<file path="src/rtl/morse_char_sequencer_if.sv">
// Byte intake, generator handshake and status strobes of the Morse character sequencer.
// The sequencer takes the slave side; whatever drives bytes and answers the generator takes master.
interface morse_char_sequencer_if;
  logic       i_RX_DV;
  logic [7:0] i_RX_Byte;
  logic       i_Done;
  logic       o_Start;
  logic [4:0] o_Morse_Pattern;
  logic [2:0] o_Morse_Length;
  logic       o_Busy;
  logic       o_Overflow;
  logic       o_Bad_Char;

  modport master (
    output i_RX_DV, i_RX_Byte, i_Done,
    input  o_Start, o_Morse_Pattern, o_Morse_Length, o_Busy, o_Overflow, o_Bad_Char
  );

  modport slave (
    input  i_RX_DV, i_RX_Byte, i_Done,
    output o_Start, o_Morse_Pattern, o_Morse_Length, o_Busy, o_Overflow, o_Bad_Char
  );
endinterface

</file>
<file path="src/rtl/morse_char_sequencer.sv">
// Buffers ASCII bytes, maps each to a Morse dot/dash pattern and paces the signal generator
// one character at a time, inserting character and word silences between them.
module morse_char_sequencer #(
  parameter int UNIT_CYCLES    = 2500000,
  parameter int CHAR_GAP_UNITS = 3,
  parameter int WORD_GAP_UNITS = 7,
  parameter int FIFO_DEPTH     = 16
) (
  input  logic                    i_Clock,
  input  logic                    i_Rst_L,
  morse_char_sequencer_if.slave   bus
);

  localparam int AW           = $clog2(FIFO_DEPTH);
  localparam int CW           = AW + 1;
  localparam int CHAR_GAP_CYC = CHAR_GAP_UNITS * UNIT_CYCLES;
  localparam int WORD_GAP_CYC = WORD_GAP_UNITS * UNIT_CYCLES;
  localparam int GAP_MAX      = (WORD_GAP_CYC > CHAR_GAP_CYC) ? WORD_GAP_CYC : CHAR_GAP_CYC;
  localparam int GW           = $clog2(GAP_MAX + 1);

  typedef enum logic [2:0] {IDLE, LOAD, SEND, WAIT_DONE, GAP} state_t;
  typedef enum logic [1:0] {CK_SYM, CK_SPACE, CK_BAD} char_kind_t;

  typedef struct packed {
    char_kind_t kind;
    logic [2:0] len;
    logic [4:0] pat;
  } code_t;

  function automatic code_t sym(input logic [2:0] l, input logic [4:0] p);
    code_t r;
    r = '{CK_SYM, l, p};
    return r;
  endfunction

  // Pattern bit k is element k (bit 0 sent first), 1 = dash.
  function automatic code_t decode_char(input logic [7:0] c);
    code_t      r;
    logic [7:0] u;
    r = '{CK_BAD, 3'd0, 5'd0};
    u = (c >= 8'h61 && c <= 8'h7a) ? c - 8'h20 : c;
    case (u)
      "A": r = sym(3'd2, 5'b00010);
      "B": r = sym(3'd4, 5'b00001);
      "C": r = sym(3'd4, 5'b00101);
      "D": r = sym(3'd3, 5'b00001);
      "E": r = sym(3'd1, 5'b00000);
      "F": r = sym(3'd4, 5'b00100);
      "G": r = sym(3'd3, 5'b00011);
      "H": r = sym(3'd4, 5'b00000);
      "I": r = sym(3'd2, 5'b00000);
      "J": r = sym(3'd4, 5'b01110);
      "K": r = sym(3'd3, 5'b00101);
      "L": r = sym(3'd4, 5'b00010);
      "M": r = sym(3'd2, 5'b00011);
      "N": r = sym(3'd2, 5'b00001);
      "O": r = sym(3'd3, 5'b00111);
      "P": r = sym(3'd4, 5'b00110);
      "Q": r = sym(3'd4, 5'b01011);
      "R": r = sym(3'd3, 5'b00010);
      "S": r = sym(3'd3, 5'b00000);
      "T": r = sym(3'd1, 5'b00001);
      "U": r = sym(3'd3, 5'b00100);
      "V": r = sym(3'd4, 5'b01000);
      "W": r = sym(3'd3, 5'b00110);
      "X": r = sym(3'd4, 5'b01001);
      "Y": r = sym(3'd4, 5'b01101);
      "Z": r = sym(3'd4, 5'b00011);
      "0": r = sym(3'd5, 5'b11111);
      "1": r = sym(3'd5, 5'b11110);
      "2": r = sym(3'd5, 5'b11100);
      "3": r = sym(3'd5, 5'b11000);
      "4": r = sym(3'd5, 5'b10000);
      "5": r = sym(3'd5, 5'b00000);
      "6": r = sym(3'd5, 5'b00001);
      "7": r = sym(3'd5, 5'b00011);
      "8": r = sym(3'd5, 5'b00111);
      "9": r = sym(3'd5, 5'b01111);
      8'h20: r = '{CK_SPACE, 3'd0, 5'd0};
      default: r = '{CK_BAD, 3'd0, 5'd0};
    endcase
    return r;
  endfunction

  state_t          state, state_nxt;
  logic [7:0]      fifo_mem [FIFO_DEPTH];
  logic [AW-1:0]   wr_ptr, rd_ptr;
  logic [CW-1:0]   count, count_nxt;
  logic            push, pop, overflow_d;
  logic [7:0]      cur_byte;
  code_t           cur_code;
  logic [GW-1:0]   gap_cnt;
  logic            start_d, bad_d, load_sym, load_char_gap, load_word_gap;

  // Fullness is judged on the pre-edge count, so a simultaneous pop never rescues a push at full.
  always_comb begin
    push       = bus.i_RX_DV && (count < CW'(FIFO_DEPTH));
    overflow_d = bus.i_RX_DV && !(count < CW'(FIFO_DEPTH));
    pop        = (state == IDLE) && (count != '0);
    count_nxt  = count + CW'(push) - CW'(pop);
    cur_code   = decode_char(cur_byte);
  end

  always_ff @(posedge i_Clock) begin
    if (push) fifo_mem[wr_ptr] <= bus.i_RX_Byte;
  end

  always_ff @(posedge i_Clock) begin
    if (pop) cur_byte <= fifo_mem[rd_ptr];
  end

  always_ff @(posedge i_Clock or negedge i_Rst_L) begin
    if (!i_Rst_L) begin
      wr_ptr <= '0;
      rd_ptr <= '0;
      count  <= '0;
    end else begin
      if (push) wr_ptr <= wr_ptr + AW'(1);
      if (pop)  rd_ptr <= rd_ptr + AW'(1);
      count <= count_nxt;
    end
  end

  // FSM: state register
  always_ff @(posedge i_Clock or negedge i_Rst_L) begin
    if (!i_Rst_L) state <= IDLE;
    else          state <= state_nxt;
  end

  // FSM: next state
  always_comb begin
    state_nxt = state;
    case (state)
      IDLE:      if (count != '0) state_nxt = LOAD;
      LOAD: begin
        case (cur_code.kind)
          CK_SYM:   state_nxt = SEND;
          CK_SPACE: state_nxt = GAP;
          default:  state_nxt = IDLE;
        endcase
      end
      SEND:      state_nxt = WAIT_DONE;
      WAIT_DONE: if (bus.i_Done) state_nxt = GAP;
      GAP:       if (gap_cnt <= GW'(1)) state_nxt = IDLE;
      default:   state_nxt = IDLE;
    endcase
  end

  // FSM: outputs, registered below so every strobe is a clean one-cycle pulse
  always_comb begin
    start_d       = (state == SEND);
    bad_d         = (state == LOAD) && (cur_code.kind == CK_BAD);
    load_sym      = (state == LOAD) && (cur_code.kind == CK_SYM);
    load_word_gap = (state == LOAD) && (cur_code.kind == CK_SPACE);
    load_char_gap = (state == WAIT_DONE) && bus.i_Done;
  end

  always_ff @(posedge i_Clock or negedge i_Rst_L) begin
    if (!i_Rst_L) begin
      gap_cnt <= '0;
    end else if (load_word_gap) begin
      gap_cnt <= GW'(WORD_GAP_CYC);
    end else if (load_char_gap) begin
      gap_cnt <= GW'(CHAR_GAP_CYC);
    end else if (state == GAP && gap_cnt != '0) begin
      gap_cnt <= gap_cnt - GW'(1);
    end
  end

  // Pattern and length only change in LOAD, so they stay stable through WAIT_DONE.
  always_ff @(posedge i_Clock or negedge i_Rst_L) begin
    if (!i_Rst_L) begin
      bus.o_Start         <= 1'b0;
      bus.o_Morse_Pattern <= '0;
      bus.o_Morse_Length  <= '0;
      bus.o_Busy          <= 1'b0;
      bus.o_Overflow      <= 1'b0;
      bus.o_Bad_Char      <= 1'b0;
    end else begin
      bus.o_Start    <= start_d;
      bus.o_Overflow <= overflow_d;
      bus.o_Bad_Char <= bad_d;
      bus.o_Busy     <= (state_nxt != IDLE) || (count_nxt != '0);
      if (load_sym) begin
        bus.o_Morse_Pattern <= cur_code.pat;
        bus.o_Morse_Length  <= cur_code.len;
      end
    end
  end

endmodule

</file>
<file path="src/flat_wrapper.sv">
// flat-port wrapper written by rule: the top's interface ports become plain ports
module morse_char_sequencer_flat 
#(
  parameter int UNIT_CYCLES    = 2500000,
  parameter int CHAR_GAP_UNITS = 3,
  parameter int WORD_GAP_UNITS = 7,
  parameter int FIFO_DEPTH     = 16
)
  (i_Clock, i_Rst_L, bus_i_RX_DV, bus_i_RX_Byte, bus_i_Done, bus_o_Start, bus_o_Morse_Pattern, bus_o_Morse_Length, bus_o_Busy, bus_o_Overflow, bus_o_Bad_Char);
  morse_char_sequencer_if bus_i ();
  input  logic i_Clock;
  input  logic i_Rst_L;
  input wire logic [$bits(bus_i.i_RX_DV)-1:0] bus_i_RX_DV;
  input wire logic [$bits(bus_i.i_RX_Byte)-1:0] bus_i_RX_Byte;
  input wire logic [$bits(bus_i.i_Done)-1:0] bus_i_Done;
  output wire logic [$bits(bus_i.o_Start)-1:0] bus_o_Start;
  output wire logic [$bits(bus_i.o_Morse_Pattern)-1:0] bus_o_Morse_Pattern;
  output wire logic [$bits(bus_i.o_Morse_Length)-1:0] bus_o_Morse_Length;
  output wire logic [$bits(bus_i.o_Busy)-1:0] bus_o_Busy;
  output wire logic [$bits(bus_i.o_Overflow)-1:0] bus_o_Overflow;
  output wire logic [$bits(bus_i.o_Bad_Char)-1:0] bus_o_Bad_Char;
  assign bus_i.i_RX_DV = bus_i_RX_DV;
  assign bus_i.i_RX_Byte = bus_i_RX_Byte;
  assign bus_i.i_Done = bus_i_Done;
  assign bus_o_Start = bus_i.o_Start;
  assign bus_o_Morse_Pattern = bus_i.o_Morse_Pattern;
  assign bus_o_Morse_Length = bus_i.o_Morse_Length;
  assign bus_o_Busy = bus_i.o_Busy;
  assign bus_o_Overflow = bus_i.o_Overflow;
  assign bus_o_Bad_Char = bus_i.o_Bad_Char;
  morse_char_sequencer #(.UNIT_CYCLES(UNIT_CYCLES), .CHAR_GAP_UNITS(CHAR_GAP_UNITS), .WORD_GAP_UNITS(WORD_GAP_UNITS), .FIFO_DEPTH(FIFO_DEPTH)) u_core (.i_Clock(i_Clock), .i_Rst_L(i_Rst_L), .bus(bus_i));
endmodule
</file>
<file path="config.mk">
export PLATFORM = asap7
export DESIGN_NAME = morse_char_sequencer_flat
export DESIGN_NICKNAME = d
export VERILOG_FILES = /design/src/rtl/morse_char_sequencer_if.sv /design/src/rtl/morse_char_sequencer.sv /design/src/flat_wrapper.sv
export SDC_FILE = /design/constraint.sdc
export NUM_CORES = 1
export LEC_CHECK = 0
export ABC_CLOCK_PERIOD_IN_PS = 420
export BUFFER_PORTS_ARGS = -buffer_cell BUFx2_ASAP7_75t_R
export CORE_AREA = 0.5 0.5 17.9 18.1
export CORNER = TC
export CTS_CLUSTER_SIZE = 14
export DETAILED_ROUTE_END_ITERATION = 8
export DIE_AREA = 0 0 18.4 18.6
export HOLD_SLACK_MARGIN = 5.0
export PLACE_DENSITY = 0.7
export SYNTH_ARGS = -nofsm -noshare
export SYNTH_HDL_FRONTEND = slang
export SYNTH_SLANG_ARGS = --single-unit
</file>
<file path="constraint.sdc">
# times in ps, capacitances in fF
create_clock -name i_Clock -period 420 [get_ports i_Clock]
set_input_delay 42 -clock i_Clock [delete_from_list [all_inputs] [get_ports i_Clock]]
set_output_delay 42 -clock i_Clock [all_outputs]
set_load 2 [all_outputs]
</file>
==> out/summary.log, run 1 <==
INFO  outcome        result_of_the_run=complete, no violations
INFO  detailed_routing route.vias.total=9397
INFO  sta            worst_slew_pin_slew=198ps
INFO  floorplanning  floorplan.die.width=18.4um
INFO  worst_setup_path path_length_in_cells_of_the_critical_path=11
INFO  worst_setup_path critical_path.max_stage_delay=73ps
INFO  layout         layout-drive-gt1-share=0.298
INFO  yosys          yosysUniqueCellTypes=38
INFO  grt            global_route.overflow_total=0
INFO  worst_setup_path timing.critical_path.to_type=flip-flop
INFO  sta            setup_viol=0
INFO  worst_setup_path cp.required=498ps
INFO  grt            first_pass_grt_wire_length=4180um
INFO  layout         sequential_cell_area=59.7um^2
INFO  clock_tree     cts_buffers=17
INFO  detailed_routing wl=2610um
INFO  yosys          postSynthRegisterBits=189
INFO  placed_design  preCtsSetupSlack=23.0ps
INFO  layout         layoutNonFillerInstCount=1284
INFO  sta            final-hold-violation-count=0
INFO  worst_setup_path worst-endpoint-arrival=483ps
INFO  worst_setup_path cp_slowest_cell=DFFASRHQNx1_ASAP7_75t_R
INFO  placed_design  numPortBuffers=23
INFO  sta            setup_skew_after_layout=8.77ps
INFO  sta            layout_worst_path_cycle_share=0.964
INFO  sta            rsz0062_at_grt=false
INFO  placed_design  place.gp.congestion=0.533
INFO  flow_run       maxcap_violations=0
INFO  detailed_routing wl_m3=1340um
INFO  floorplanning  chip_height=18.6um
INFO  sta            timing_max_transition_violations_final=0
INFO  clock_tree     ctsRootBufferMaster=BUFx4_ASAP7_75t_R
INFO  placed_design  post_dp_cell_area=145um^2
INFO  clock_tree     post-cts-setup-buffers=0
INFO  placed_design  post-dp-hpwl=1720um
INFO  clock_tree     clkLatencyLatePin=90ps
INFO  worst_setup_path regToRegSetupSlack=15ps
INFO  clock_tree     numClockSinks=189
INFO  detailed_routing drt-wirelength-per-cell=2.03um
INFO  power_and_ir_drop power_frac_clock=0.472
INFO  detailed_routing drt_iter0_markers=226
INFO  yosys          syn_area=140um^2
INFO  power_and_ir_drop share_comb_of_total_power=0.019
INFO  floorplanning  coreArea=304um^2
INFO  power_and_ir_drop p_sw=256uW
INFO  sta            setup-tns-final=0ps
INFO  sta            fmaxAchievable=2470MHz
INFO  floorplanning  placement_rows=65
INFO  power_and_ir_drop p_leak=155nW
INFO  power_and_ir_drop power.switching_fraction=0.275
INFO  power_and_ir_drop vdd.ir_drop.worst=3.31mV
INFO  layout         num-nets-final=1154
INFO  detailed_routing route.antenna.remaining_nets=0
INFO  detailed_routing via_per_inst=7.32
INFO  layout         final_cell_mix=140 x NAND2x1_ASAP7_75t_R, 136 x DFFHQNx1_ASAP7_75t_R, 110 x OA21x2_ASAP7_75t_R
INFO  detailed_routing wl_m2=1050um
INFO  floorplanning  die-area=342um^2
INFO  yosys          ys_seq_area_frac=0.425
INFO  clock_tree     cts_max_level=4
INFO  hold_path      worstHoldPathCells=2
INFO  worst_setup_path cpLargestDelayFamily=simple AND/OR/NAND/NOR gates
INFO  floorplanning  initial_core_util=0.462
INFO  layout         num-fill-cells=1558
INFO  layout         antennaDiodeCount=0
INFO  yosys          cell_count_after_synthesis=1083
INFO  yosys          asyncSetResetFlopFracSynth=0.280
INFO  yosys          syn_avg_cell_area=0.130um^2
INFO  layout         final_cell_area=154um^2
INFO  yosys          yosys_most_used_dff=DFFHQNx1_ASAP7_75t_R
INFO  power_and_ir_drop internal_power=674uW
INFO  placed_design  placedCellCount=1241
INFO  power_and_ir_drop fraction_of_power_consumed_by_sequential_logic=0.510
INFO  sta            post-route-min-period=405ps
INFO  worst_setup_path critical_path_buffers_and_inverters=2
INFO  clock_tree     clk_pin_slew_worst_paths=20ps
INFO  sta            final_critical_path_setup_slack=15.0ps
INFO  grt            first_global_vias=8414
INFO  clock_tree     max-clock-path-buffers=2
INFO  grt            grt.total_usage=0.0949
INFO  layout         syn2layout_area_growth=9.50%
INFO  worst_setup_path criticalPathCategory=reg2reg
INFO  sta            max-slew-margin-rel=0.383
INFO  detailed_routing remaining_drc_errors=0
INFO  worst_setup_path worstPathCellList=NAND2x1, NOR3x1, BUFx3, NAND2x1, FAx1, OR4x1, INVx1, AO21x1, XNOR2x2, OR5x1, OR4x1
INFO  floorplanning  floorplan.io_pins=24
INFO  clock_tree     tritoncts=done
INFO  hold_path      hp-class=in2reg
INFO  worst_setup_path ff2ff_path_depth=11
INFO  worst_setup_path path_max_fanout=12
INFO  detailed_routing firstDrtPassIters=4
INFO  layout         mostFrequentLayoutCell=NAND2x1_ASAP7_75t_R
INFO  power_and_ir_drop power_density=6050mW/mm^2
INFO  grt            grt_max_degree=41
INFO  worst_setup_path startpoint_type=flip-flop
INFO  yosys          synth_warnings=1
INFO  detailed_routing detailroute.wirelength.m4=186um
INFO  layout         multi_input_area=70.4um^2
## registers in the layout, indices dropped and copies added (netlist names)
signal,cells
u_core.gap_cnt,25
u_core.fifo_mem,128
u_core.state,3
u_core.count,5
u_core.wr_ptr,4
u_core.rd_ptr,4
u_core.cur_byte,8
u_core.bus.o_Morse_Pattern,5
u_core.bus.o_Morse_Length,3
u_core.bus.o_Busy,1
u_core.bus.o_Bad_Char,1
u_core.bus.o_Start,1
u_core.bus.o_Overflow,1
## stage by stage
stage	power (mW)	hold WS, ps	util
2_1_floorplan	0.499	20.8	-
3_3_place_gp	0.508	64.9	0.478
3_5_place_dp	0.508	64.9	0.478
4_1_cts	0.933	5.64	0.505
5_1_grt	0.949	5.02	0.506
6_report	0.930	7.36	0.506
## power groups by stage
stage               sequential [mW]  combinational, mW  clock (mW)
finish                        0.474             0.0174       0.439
detailed placement            0.492             0.0158           0
CTS                           0.475             0.0170       0.441
floorplan                     0.492            0.00747           0
global placement              0.492             0.0158           0
global route                  0.474             0.0188       0.457
## area by class of cell
cell class / count / share of cell area
flip-flops and latches: 189 / 0.388
repair buffers: 63 / 0.0341
clock buffers: 17 / 0.0219
multi-input cells: 712 / 0.458
tie cells: 53 / 0.0151
well taps: 130 / 0.0246
inverters: 105 / 0.0299
clock inverters: 15 / 0.0281
## final timing paths
path,end,from
max reg2reg,u_core.bus.o_Busy$_DFF_PN0_,u_core.state[1]$_DFF_PN0_
min in group asynchronous,u_core.bus.o_Morse_Length[1]$_DFFE_PN0P_,i_Rst_L
min reg2reg,u_core.fifo_mem[5][3]$_DFFE_PP_,u_core.fifo_mem[5][3]$_DFFE_PP_
max in group asynchronous,u_core.wr_ptr[0]$_DFFE_PN0P_,i_Rst_L
max,u_core.bus.o_Busy$_DFF_PN0_,u_core.state[1]$_DFF_PN0_
min,u_core.fifo_mem[8][3]$_DFFE_PP_,bus_i_RX_Byte[3]
## routing by layer
metal,part of all wire,GRT usage
M2,0.40,0.226
M5,0.012,0.0156
M6,0,0
M4,0.071,0.0203
M3,0.51,0.198
M7,0,0
## logic make-up (layout without fill, tap and decap cells)
| kind of cell | Yosys count | after routing | share of synthesized area |
|---|---|---|---|
| buf+inv | 181 | 200 | 0.0730 |
| compound gates | 318 | 318 | 0.233 |
| flops | 189 | 189 | 0.425 |
| other cells | 1 | 53 | 0.000311 |
| xor+xnor | 29 | 29 | 0.0332 |
| fa+ha+maj | 1 | 1 | 0.00145 |
| simple gates | 364 | 364 | 0.234 |
## cell usage after synthesis (16+ instances only)
library cell	n	area, um^2
OA21x2_ASAP7_75t_R	110	11.2
DFFASRHQNx1_ASAP7_75t_R	53	20.1
DFFHQNx1_ASAP7_75t_R	136	39.7
AND3x1_ASAP7_75t_R	57	4.99
BUFx2_ASAP7_75t_R	68	4.96
XNOR2x2_ASAP7_75t_R	24	3.85
INVx1_ASAP7_75t_R	105	4.59
OR3x1_ASAP7_75t_R	48	4.20
AO21x1_ASAP7_75t_R	109	9.54
NAND2x1_ASAP7_75t_R	140	12.2
AND4x1_ASAP7_75t_R	16	1.63
NOR2x1_ASAP7_75t_R	47	4.11
AND2x2_ASAP7_75t_R	29	2.54
OA211x2_ASAP7_75t_R	68	7.93
## repair_timing
item | in CTS | in global routing
hold buffers | 7 | 4
resized for setup | 0 | 0
hold endpoints to repair | 48 | 12
(Power assumes the default switching activity.)
==> run 2: changes to the inputs <==
--- a/config.mk
+++ b/config.mk
@@ -5,7 +5,7 @@
 export SDC_FILE = /design/constraint.sdc
 export NUM_CORES = 1
 export LEC_CHECK = 0
-export ABC_CLOCK_PERIOD_IN_PS = 420
+export ABC_CLOCK_PERIOD_IN_PS = 448
 export BUFFER_PORTS_ARGS = -buffer_cell BUFx2_ASAP7_75t_R
 export CORE_AREA = 0.5 0.5 17.9 18.1
 export CORNER = TC
@@ -13,7 +13,7 @@
 export DETAILED_ROUTE_END_ITERATION = 8
 export DIE_AREA = 0 0 18.4 18.6
 export HOLD_SLACK_MARGIN = 5.0
-export PLACE_DENSITY = 0.7
+export PLACE_DENSITY = 0.68
 export SYNTH_ARGS = -nofsm -noshare
 export SYNTH_HDL_FRONTEND = slang
 export SYNTH_SLANG_ARGS = --single-unit
==> constraint.sdc (replaced) <==
# times in ps, capacitances in fF
create_clock -name i_Clock -period 448 [get_ports i_Clock]
set_input_delay 44.8 -clock i_Clock [delete_from_list [all_inputs] [get_ports i_Clock]]
set_output_delay 44.8 -clock i_Clock [all_outputs]
set_load 2 [all_outputs]
==> run 2 against run 1 <==
Effect of this change: the flow now finishes with violations (max-slew violations, negative setup slack); non-clock buffer count shrank 17; die area did not move; flip-flop and latch count stayed put; worst setup slack got worse by 16 ps; wire length increased by 3.7%; design area is 1.1% lower; highest routed layer unchanged.
==> out/summary.log, run 2 (synthesized netlist as in run 1, its figures left out) <==
INFO  worst_setup_path worst-endpoint-arrival=530ps [+47 ps]
INFO  outcome        violations=max-slew violations, negative setup slack
INFO  floorplanning  initial_core_util=0.462 [unchanged]
INFO  floorplanning  floorplan.io_pins=24 [unchanged]
INFO  floorplanning  die-area=342um^2 [unchanged]
INFO  grt            grt_max_degree=132 [+220%]
INFO  layout         antennaDiodeCount=0 [unchanged]
INFO  clock_tree     cts_buffers=17 [unchanged]
INFO  layout         mostFrequentLayoutCell=NAND2x1_ASAP7_75t_R
INFO  grt            first_global_vias=8154 [-3.1%]
INFO  worst_setup_path ff2ff_path_depth=6 [-5]
INFO  worst_setup_path worst_reg2reg_path_endpoint=u_core.cur_byte[4]$_DFFE_PP_
INFO  sta            setup-tns-final=-1.27ps [-1.27 ps]
INFO  detailed_routing topRoutingLayerUsed=M5
INFO  worst_setup_path timing.critical_path.to_type=flip-flop
INFO  worst_setup_path path_max_fanout=131 [+119]
INFO  detailed_routing firstDrtPassIters=4 [unchanged]
INFO  sta            worst_slew_pin_slew=427ps [+230 ps]
INFO  hold_path      min-delay-start=bus_i_RX_Byte[2]
INFO  hold_path      worstHoldPathCells=2 [unchanged]
INFO  sta            fmaxAchievable=2230MHz [-9.9%]
INFO  grt            first_pass_grt_wire_length=4220um [+0.84%]
INFO  worst_setup_path regToRegSetupSlack=-1ps [-16 ps]
INFO  sta            timing_max_transition_violations_final=73 [+73]
INFO  detailed_routing wl_m3=1280um [-4.9%]
INFO  layout         final_core_util=0.500 [-0.00561]
INFO  detailed_routing route.vias.total=9542 [+1.5%]
INFO  detailed_routing detailroute.wirelength.m4=234um [+26%]
INFO  worst_setup_path startpoint_type=flip-flop
INFO  power_and_ir_drop vdd.ir_drop.worst=3.04mV [-8.2%]
INFO  outcome        result_of_the_run=finished with violations
INFO  sta            setup_viol=1 [+1]
INFO  placed_design  numPortBuffers=23 [unchanged]
INFO  floorplanning  floorplan.die.width=18.4um [unchanged]
INFO  clock_tree     cts_max_level=4 [unchanged]
INFO  clock_tree     numClockSinks=189 [unchanged]
INFO  power_and_ir_drop p_leak=154nW [-0.63%]
INFO  layout         num-fill-cells=1534 [-1.5%]
INFO  layout         final_cell_mix=140 x NAND2x1_ASAP7_75t_R, 136 x DFFHQNx1_ASAP7_75t_R, 110 x OA21x2_ASAP7_75t_R
INFO  floorplanning  placement_rows=65 [unchanged]
INFO  layout         sequential_cell_area=59.7um^2 [unchanged]
INFO  sta            setup_skew_after_layout=7.55ps [-1.22 ps]
INFO  grt            global_route.overflow_total=0 [unchanged]
INFO  layout         regMostFlops=u_core.fifo_mem
INFO  flow_run       maxcap_violations=0 [unchanged]
INFO  placed_design  place.gp.congestion=0.563 [+5.8%]
INFO  detailed_routing drt_iter0_markers=198 [-12%]
INFO  power_and_ir_drop report.power.total=947uW [+1.9%]
INFO  hold_path      hp-class=in2reg
INFO  sta            layout_worst_path_cycle_share=1.00 [+0.0387]
INFO  clock_tree     ctsRootBufferMaster=BUFx4_ASAP7_75t_R
INFO  detailed_routing drt-wirelength-per-cell=2.14um [+5.1%]
INFO  worst_setup_path cp.required=528ps [+30 ps]
INFO  detailed_routing wl_m2=1170um [+11%]
INFO  detailed_routing remaining_drc_errors=0 [unchanged]
INFO  clock_tree     clk_pin_slew_worst_paths=20ps [about the same]
INFO  clock_tree     tritoncts=done
INFO  worst_setup_path r2r_start=u_core.rd_ptr[0]$_DFFE_PN0P_
INFO  detailed_routing via_per_inst=7.53 [+2.9%]
INFO  detailed_routing wl=2710um [+3.7%]
INFO  placed_design  post-dp-hpwl=1730um [+0.79%]
INFO  sta            rsz0062_at_grt=false
INFO  layout         num-nets-final=1137 [-1.5%]
INFO  clock_tree     max-clock-path-buffers=2 [unchanged]
INFO  floorplanning  chip_height=18.6um [unchanged]
INFO  layout         layout-drive-gt1-share=0.288 [-0.0105]
INFO  worst_setup_path criticalPathCategory=reg2reg
INFO  sta            max-slew-margin-rel=-0.336 [-0.718]
INFO  layout         reg.largest.list=u_core.fifo_mem (128), u_core.gap_cnt (25), u_core.cur_byte (8)
INFO  power_and_ir_drop power_density=6230mW/mm^2 [+3.0%]
INFO  detailed_routing route.antenna.remaining_nets=0 [unchanged]
INFO  layout         largest_register_ffs=128 [unchanged]
INFO  clock_tree     clkLatencyLatePin=89ps [about the same]
INFO  sta            hold_slack=8.95ps [+1.59 ps]
INFO  clock_tree     postCtsResizedCells=0 [unchanged]
INFO  hold_path      worst_hold_path_endpoint=u_core.fifo_mem[10][2]$_DFFE_PP_
INFO  sta            final-hold-violation-count=0 [unchanged]
INFO  grt            grt.total_usage=0.0973 [+0.00243]
INFO  sta            final_critical_path_setup_slack=-1.27ps [-16.3 ps]
INFO  floorplanning  coreArea=304um^2 [unchanged]
INFO  layout         syn2layout_area_growth=8.28%
INFO  sta            post-route-min-period=449ps [+44.3 ps]
INFO  layout         multi_input_area=70.4um^2 [unchanged]
[run 2: cell types whose count changed in the layout (fill, tap and decap cells not counted), sizes merged]
cell     before  now
BUF          80   69
CKINVDC      12    5
INV         108  109
[run 2: metrics by stage]
step | setup WS (ps) | area [um^2] | instances
6_report | -1.27 | 152 | 1267
5_1_grt | 25.1 | 152 | 1267
4_1_cts | 37.5 | 152 | 1263
3_5_place_dp | 43.9 | 144 | 1228
3_3_place_gp | 46.6 | 144 | 1228
2_1_floorplan | 19.4 | 143 | 1135
[run 2: per-layer routing]
metal,global-route usage,vias up
M2,0.255,5329
M3,0.182,479
M5,0.0165,0
M1,-,3702
M6,0,0
M7,0,-
M4,0.0228,32
[run 2: worst max-delay path by stage]
stage,from,endpoint,slack [ps],cells past startpoint
after floorplan,u_core.count[1]$_DFF_PN0_,u_core.bus.o_Busy$_DFF_PN0_,19,11
after global placement,u_core.count[0]$_DFF_PN0_,u_core.bus.o_Busy$_DFF_PN0_,47,11
after detailed placement,u_core.state[2]$_DFF_PN0_,u_core.bus.o_Busy$_DFF_PN0_,44,11
after CTS,u_core.state[2]$_DFF_PN0_,u_core.bus.o_Busy$_DFF_PN0_,37,11
after global routing,u_core.state[0]$_DFF_PN0_,u_core.bus.o_Busy$_DFF_PN0_,25,11
final,u_core.rd_ptr[0]$_DFFE_PN0P_,u_core.cur_byte[4]$_DFFE_PP_,-1,6
[run 2: worst max-delay path: stages, from the launching register on]
cell                     delay, ps
DFFASRHQNx1_ASAP7_75t_R         62
BUFx10_ASAP7_75t_R              36
OA211x2_ASAP7_75t_R            102
OR3x1_ASAP7_75t_R               38
AND3x1_ASAP7_75t_R              21
OR3x1_ASAP7_75t_R               31
OA21x2_ASAP7_75t_R              19
[run 2: timing repair]
| action | CTS | global route |
|---|---|---|
| setup buffers | 0 | 0 |
| setup endpoints to repair | 0 | 0 |
| hold buffers | 3 | 4 |
| hold endpoints to repair | 15 | 12 |
[run 2: final cells by class]
type                    instances  area share
inverters                     105      0.0302
clock inverters                 9      0.0137
flip-flops and latches        189       0.393
repair buffers                 46      0.0243
clock buffers                  23      0.0358
tie cells                      53      0.0152
well taps                     130      0.0249
multi-input cells             712       0.463
[run 2: power by group]
part           internal, mW  switching [mW]
registers             0.445       0.0000358
logic               0.00240          0.0131
clock network         0.275           0.212
total                 0.722           0.226
==> run 3: changes to the inputs <==
--- a/config.mk
+++ b/config.mk
@@ -14,6 +14,7 @@
 export DIE_AREA = 0 0 18.4 18.6
 export HOLD_SLACK_MARGIN = 5.0
 export PLACE_DENSITY = 0.68
+export SETUP_SLACK_MARGIN = 20.0
 export SYNTH_ARGS = -nofsm -noshare
 export SYNTH_HDL_FRONTEND = slang
 export SYNTH_SLANG_ARGS = --single-unit
==> run 3 against run 2 <==
Effect of this change: the flow now finishes without violations; worst hold slack got worse by 0.43 ps; clock power fell by 4.1%; sequential share of layout area fell by 0.082 points; die area did not move; via count rose by 1.1%.
==> out/summary.log, run 3 (synthesized netlist as in run 1, its figures left out) <==
INFO  outcome        result_of_the_run=complete, no violations
INFO  worst_setup_path worst-endpoint-arrival=497ps [-33 ps]
INFO  worst_setup_path startpoint_type=flip-flop
INFO  clock_tree     clkLatencyLatePin=89ps [about the same]
INFO  sta            timing_max_transition_violations_final=0 [-100%]
INFO  sta            post-route-min-period=413ps [-36.4 ps]
INFO  clock_tree     cts_max_level=4 [unchanged]
INFO  grt            first_pass_grt_wire_length=4240um [+0.47%]
INFO  sta            setup-tns-final=0ps [+1.27 ps]
INFO  detailed_routing wl=2710um [unchanged]
INFO  layout         multi_input_area=70.4um^2 [unchanged]
INFO  grt            first_global_vias=8278 [+1.5%]
INFO  sta            layout_worst_path_cycle_share=0.922 [-0.0812]
INFO  grt            grt_max_degree=79 [-40%]
INFO  placed_design  numPortBuffers=23 [unchanged]
INFO  layout         sequential_cell_area=59.7um^2 [unchanged]
INFO  detailed_routing route.antenna.remaining_nets=0 [unchanged]
INFO  clock_tree     postCtsResizedCells=0 [unchanged]
INFO  worst_setup_path timing.critical_path.to_type=flip-flop
INFO  floorplanning  floorplan.io_pins=24 [unchanged]
INFO  detailed_routing drt_iter0_markers=261 [+32%]
INFO  floorplanning  chip_height=18.6um [unchanged]
INFO  placed_design  placedCellCount=1229 [+0.081%]
INFO  sta            setup_skew_after_layout=7.29ps [-0.256 ps]
INFO  floorplanning  coreArea=304um^2 [unchanged]
INFO  worst_setup_path path_length_in_cells_of_the_critical_path=11 [+5]
INFO  sta            rsz0062_at_grt=false
INFO  power_and_ir_drop vdd.ir_drop.worst=2.29mV [-25%]
INFO  worst_setup_path worstPathCellList=INVx1, NOR3x1, BUFx3, NAND2x1, FAx1, OR4x1, INVx1, AO21x1, XNOR2x2, OR5x1, OR4x1
INFO  worst_setup_path critical_path.max_stage_delay=83ps [-19 ps]
INFO  detailed_routing route.vias.total=9646 [+1.1%]
INFO  sta            worst_slew_pin_slew=234ps [-194 ps]
INFO  floorplanning  placement_rows=65 [unchanged]
INFO  worst_setup_path regToRegSetupSlack=35ps [+36 ps]
INFO  hold_path      hp-class=in2reg
INFO  layout         regMostFlops=u_core.fifo_mem
INFO  layout         final_core_util=0.501 [+0.00105]
INFO  worst_setup_path path_max_fanout=12 [-91%]
INFO  clock_tree     max-clock-path-buffers=2 [unchanged]
INFO  worst_setup_path critical_path_buffers_and_inverters=3 [+2]
INFO  clock_tree     clk_pin_slew_worst_paths=20ps [about the same]
INFO  layout         layoutNonFillerInstCount=1271 [+0.32%]
INFO  detailed_routing via_per_inst=7.59 [+0.77%]
INFO  clock_tree     cts_buffers=17 [unchanged]
INFO  placed_design  post-dp-hpwl=1740um [+0.39%]
INFO  detailed_routing remaining_drc_errors=0 [unchanged]
INFO  worst_setup_path criticalPathCategory=reg2reg
INFO  worst_setup_path r2r_start=u_core.state[0]$_DFF_PN0_
INFO  floorplanning  floorplan.die.width=18.4um [unchanged]
INFO  grt            grt.total_usage=0.0978 [+0.000467]
INFO  clock_tree     tritoncts=done
INFO  sta            final-hold-violation-count=0 [unchanged]
INFO  layout         final_cell_mix=140 x NAND2x1_ASAP7_75t_R, 136 x DFFHQNx1_ASAP7_75t_R, 110 x OA21x2_ASAP7_75t_R
INFO  flow_run       maxcap_violations=0 [unchanged]
INFO  worst_setup_path ff2ff_path_depth=11 [+5]
INFO  clock_tree     numClockSinks=189 [unchanged]
INFO  layout         reg.largest.list=u_core.fifo_mem (128), u_core.gap_cnt (25), u_core.cur_byte (8)
INFO  sta            fmaxAchievable=2420MHz [+8.8%]
INFO  sta            hold_slack=8.52ps [-0.431 ps]
INFO  power_and_ir_drop report.power.total=927uW [-2.1%]
INFO  placed_design  place.gp.congestion=0.576 [+2.2%]
INFO  layout         num-fill-cells=1554 [+1.3%]
INFO  clock_tree     ctsRootBufferMaster=BUFx4_ASAP7_75t_R
INFO  power_and_ir_drop power_density=6080mW/mm^2 [-2.3%]
INFO  worst_setup_path cp.required=532ps [+4 ps]
INFO  worst_setup_path startpoint=u_core.state[0]$_DFF_PN0_
INFO  layout         num-nets-final=1141 [+0.35%]
INFO  grt            global_route.overflow_total=0 [unchanged]
INFO  worst_setup_path cp-endpoint=u_core.bus.o_Busy$_DFF_PN0_
INFO  worst_setup_path worst_reg2reg_path_endpoint=u_core.bus.o_Busy$_DFF_PN0_
INFO  layout         syn2layout_area_growth=8.51%
INFO  worst_setup_path cp_slowest_cell=DFFASRHQNx1_ASAP7_75t_R
INFO  layout         antennaDiodeCount=0 [unchanged]
INFO  sta            max-slew-margin-rel=0.270 [+0.606]
INFO  detailed_routing firstDrtPassIters=4 [unchanged]
INFO  layout         largest_register_ffs=128 [unchanged]
INFO  worst_setup_path cpLargestDelayFamily=simple AND/OR/NAND/NOR gates
INFO  sta            setup_viol=0 [-1]
INFO  layout         layout-drive-gt1-share=0.290 [+0.00250]
INFO  layout         mostFrequentLayoutCell=NAND2x1_ASAP7_75t_R
INFO  detailed_routing drt-wirelength-per-cell=2.13um [-0.31%]
INFO  floorplanning  die-area=342um^2 [unchanged]
INFO  power_and_ir_drop p_leak=154nW [about the same]
INFO  floorplanning  initial_core_util=0.462 [unchanged]
-- run 3: cell types whose count changed in the layout (fill, tap and decap cells not counted) --
| cell | change |
|---|---|
| INVx3_ASAP7_75t_R | +1 |
| CKINVDCx6p67_ASAP7_75t_R | +1 |
| BUFx4f_ASAP7_75t_R | -1 |
| BUFx2_ASAP7_75t_R | -1 |
| BUFx3_ASAP7_75t_R | +5 |
| BUFx24_ASAP7_75t_R | -1 |
| BUFx6f_ASAP7_75t_R | +1 |
| CKINVDCx10_ASAP7_75t_R | +1 |
| BUFx10_ASAP7_75t_R | -2 |
-- run 3: area by class of cell --
class / instances / share of cell area
tie cells: 53 / 0.0152
clock buffers: 20 / 0.0307
clock inverters: 12 / 0.0187
inverters: 105 / 0.0301
well taps: 130 / 0.0249
repair buffers: 50 / 0.0263
multi-input cells: 712 / 0.462
flip-flops and latches: 189 / 0.392
-- run 3: routing by layer --
metal | wire length, um | GRT usage
M2 | 1140 | 0.255
M3 | 1270 | 0.185
M4 | 264 | 0.0206
M5 | 31 | 0.0184
M6 | 0 | 0
M7 | 0 | 0
-- run 3: worst min-delay path by stage --
stage,end,cells after the start,from
after global routing,u_core.fifo_mem[9][2]$_DFFE_PP_,2,bus_i_RX_Byte[2]
final,u_core.fifo_mem[11][5]$_DFFE_PP_,2,bus_i_RX_Byte[5]
after CTS,u_core.fifo_mem[15][4]$_DFFE_PP_,2,bus_i_RX_Byte[4]
after global placement,u_core.fifo_mem[5][4]$_DFFE_PP_,2,u_core.fifo_mem[5][4]$_DFFE_PP_
after detailed placement,u_core.fifo_mem[13][7]$_DFFE_PP_,2,u_core.fifo_mem[13][7]$_DFFE_PP_
after floorplan,u_core.bus.o_Bad_Char$_DFF_PN0_,0,i_Rst_L
-- run 3: metrics by stage --
stage / worst slack, ps / area [um^2]
2_1_floorplan: 24.4 / 143
3_3_place_gp: 36.8 / 144
3_5_place_dp: 30.1 / 144
4_1_cts: 28.5 / 152
5_1_grt: 22.6 / 152
6_report: 35.1 / 152
-- run 3: power by group --
part,switching [mW],internal [mW]
Combinational,0.0129,0.00228
Sequential,0.0000358,0.445
Clock,0.222,0.245
-- run 3: what timing repair did --
item | 4_1_cts | 5_1_grt
hold endpoints to repair | 23 | 8
endpoints found under the setup margin | 0 | 1
hold buffers | 4 | 2
setup buffers | 0 | 4
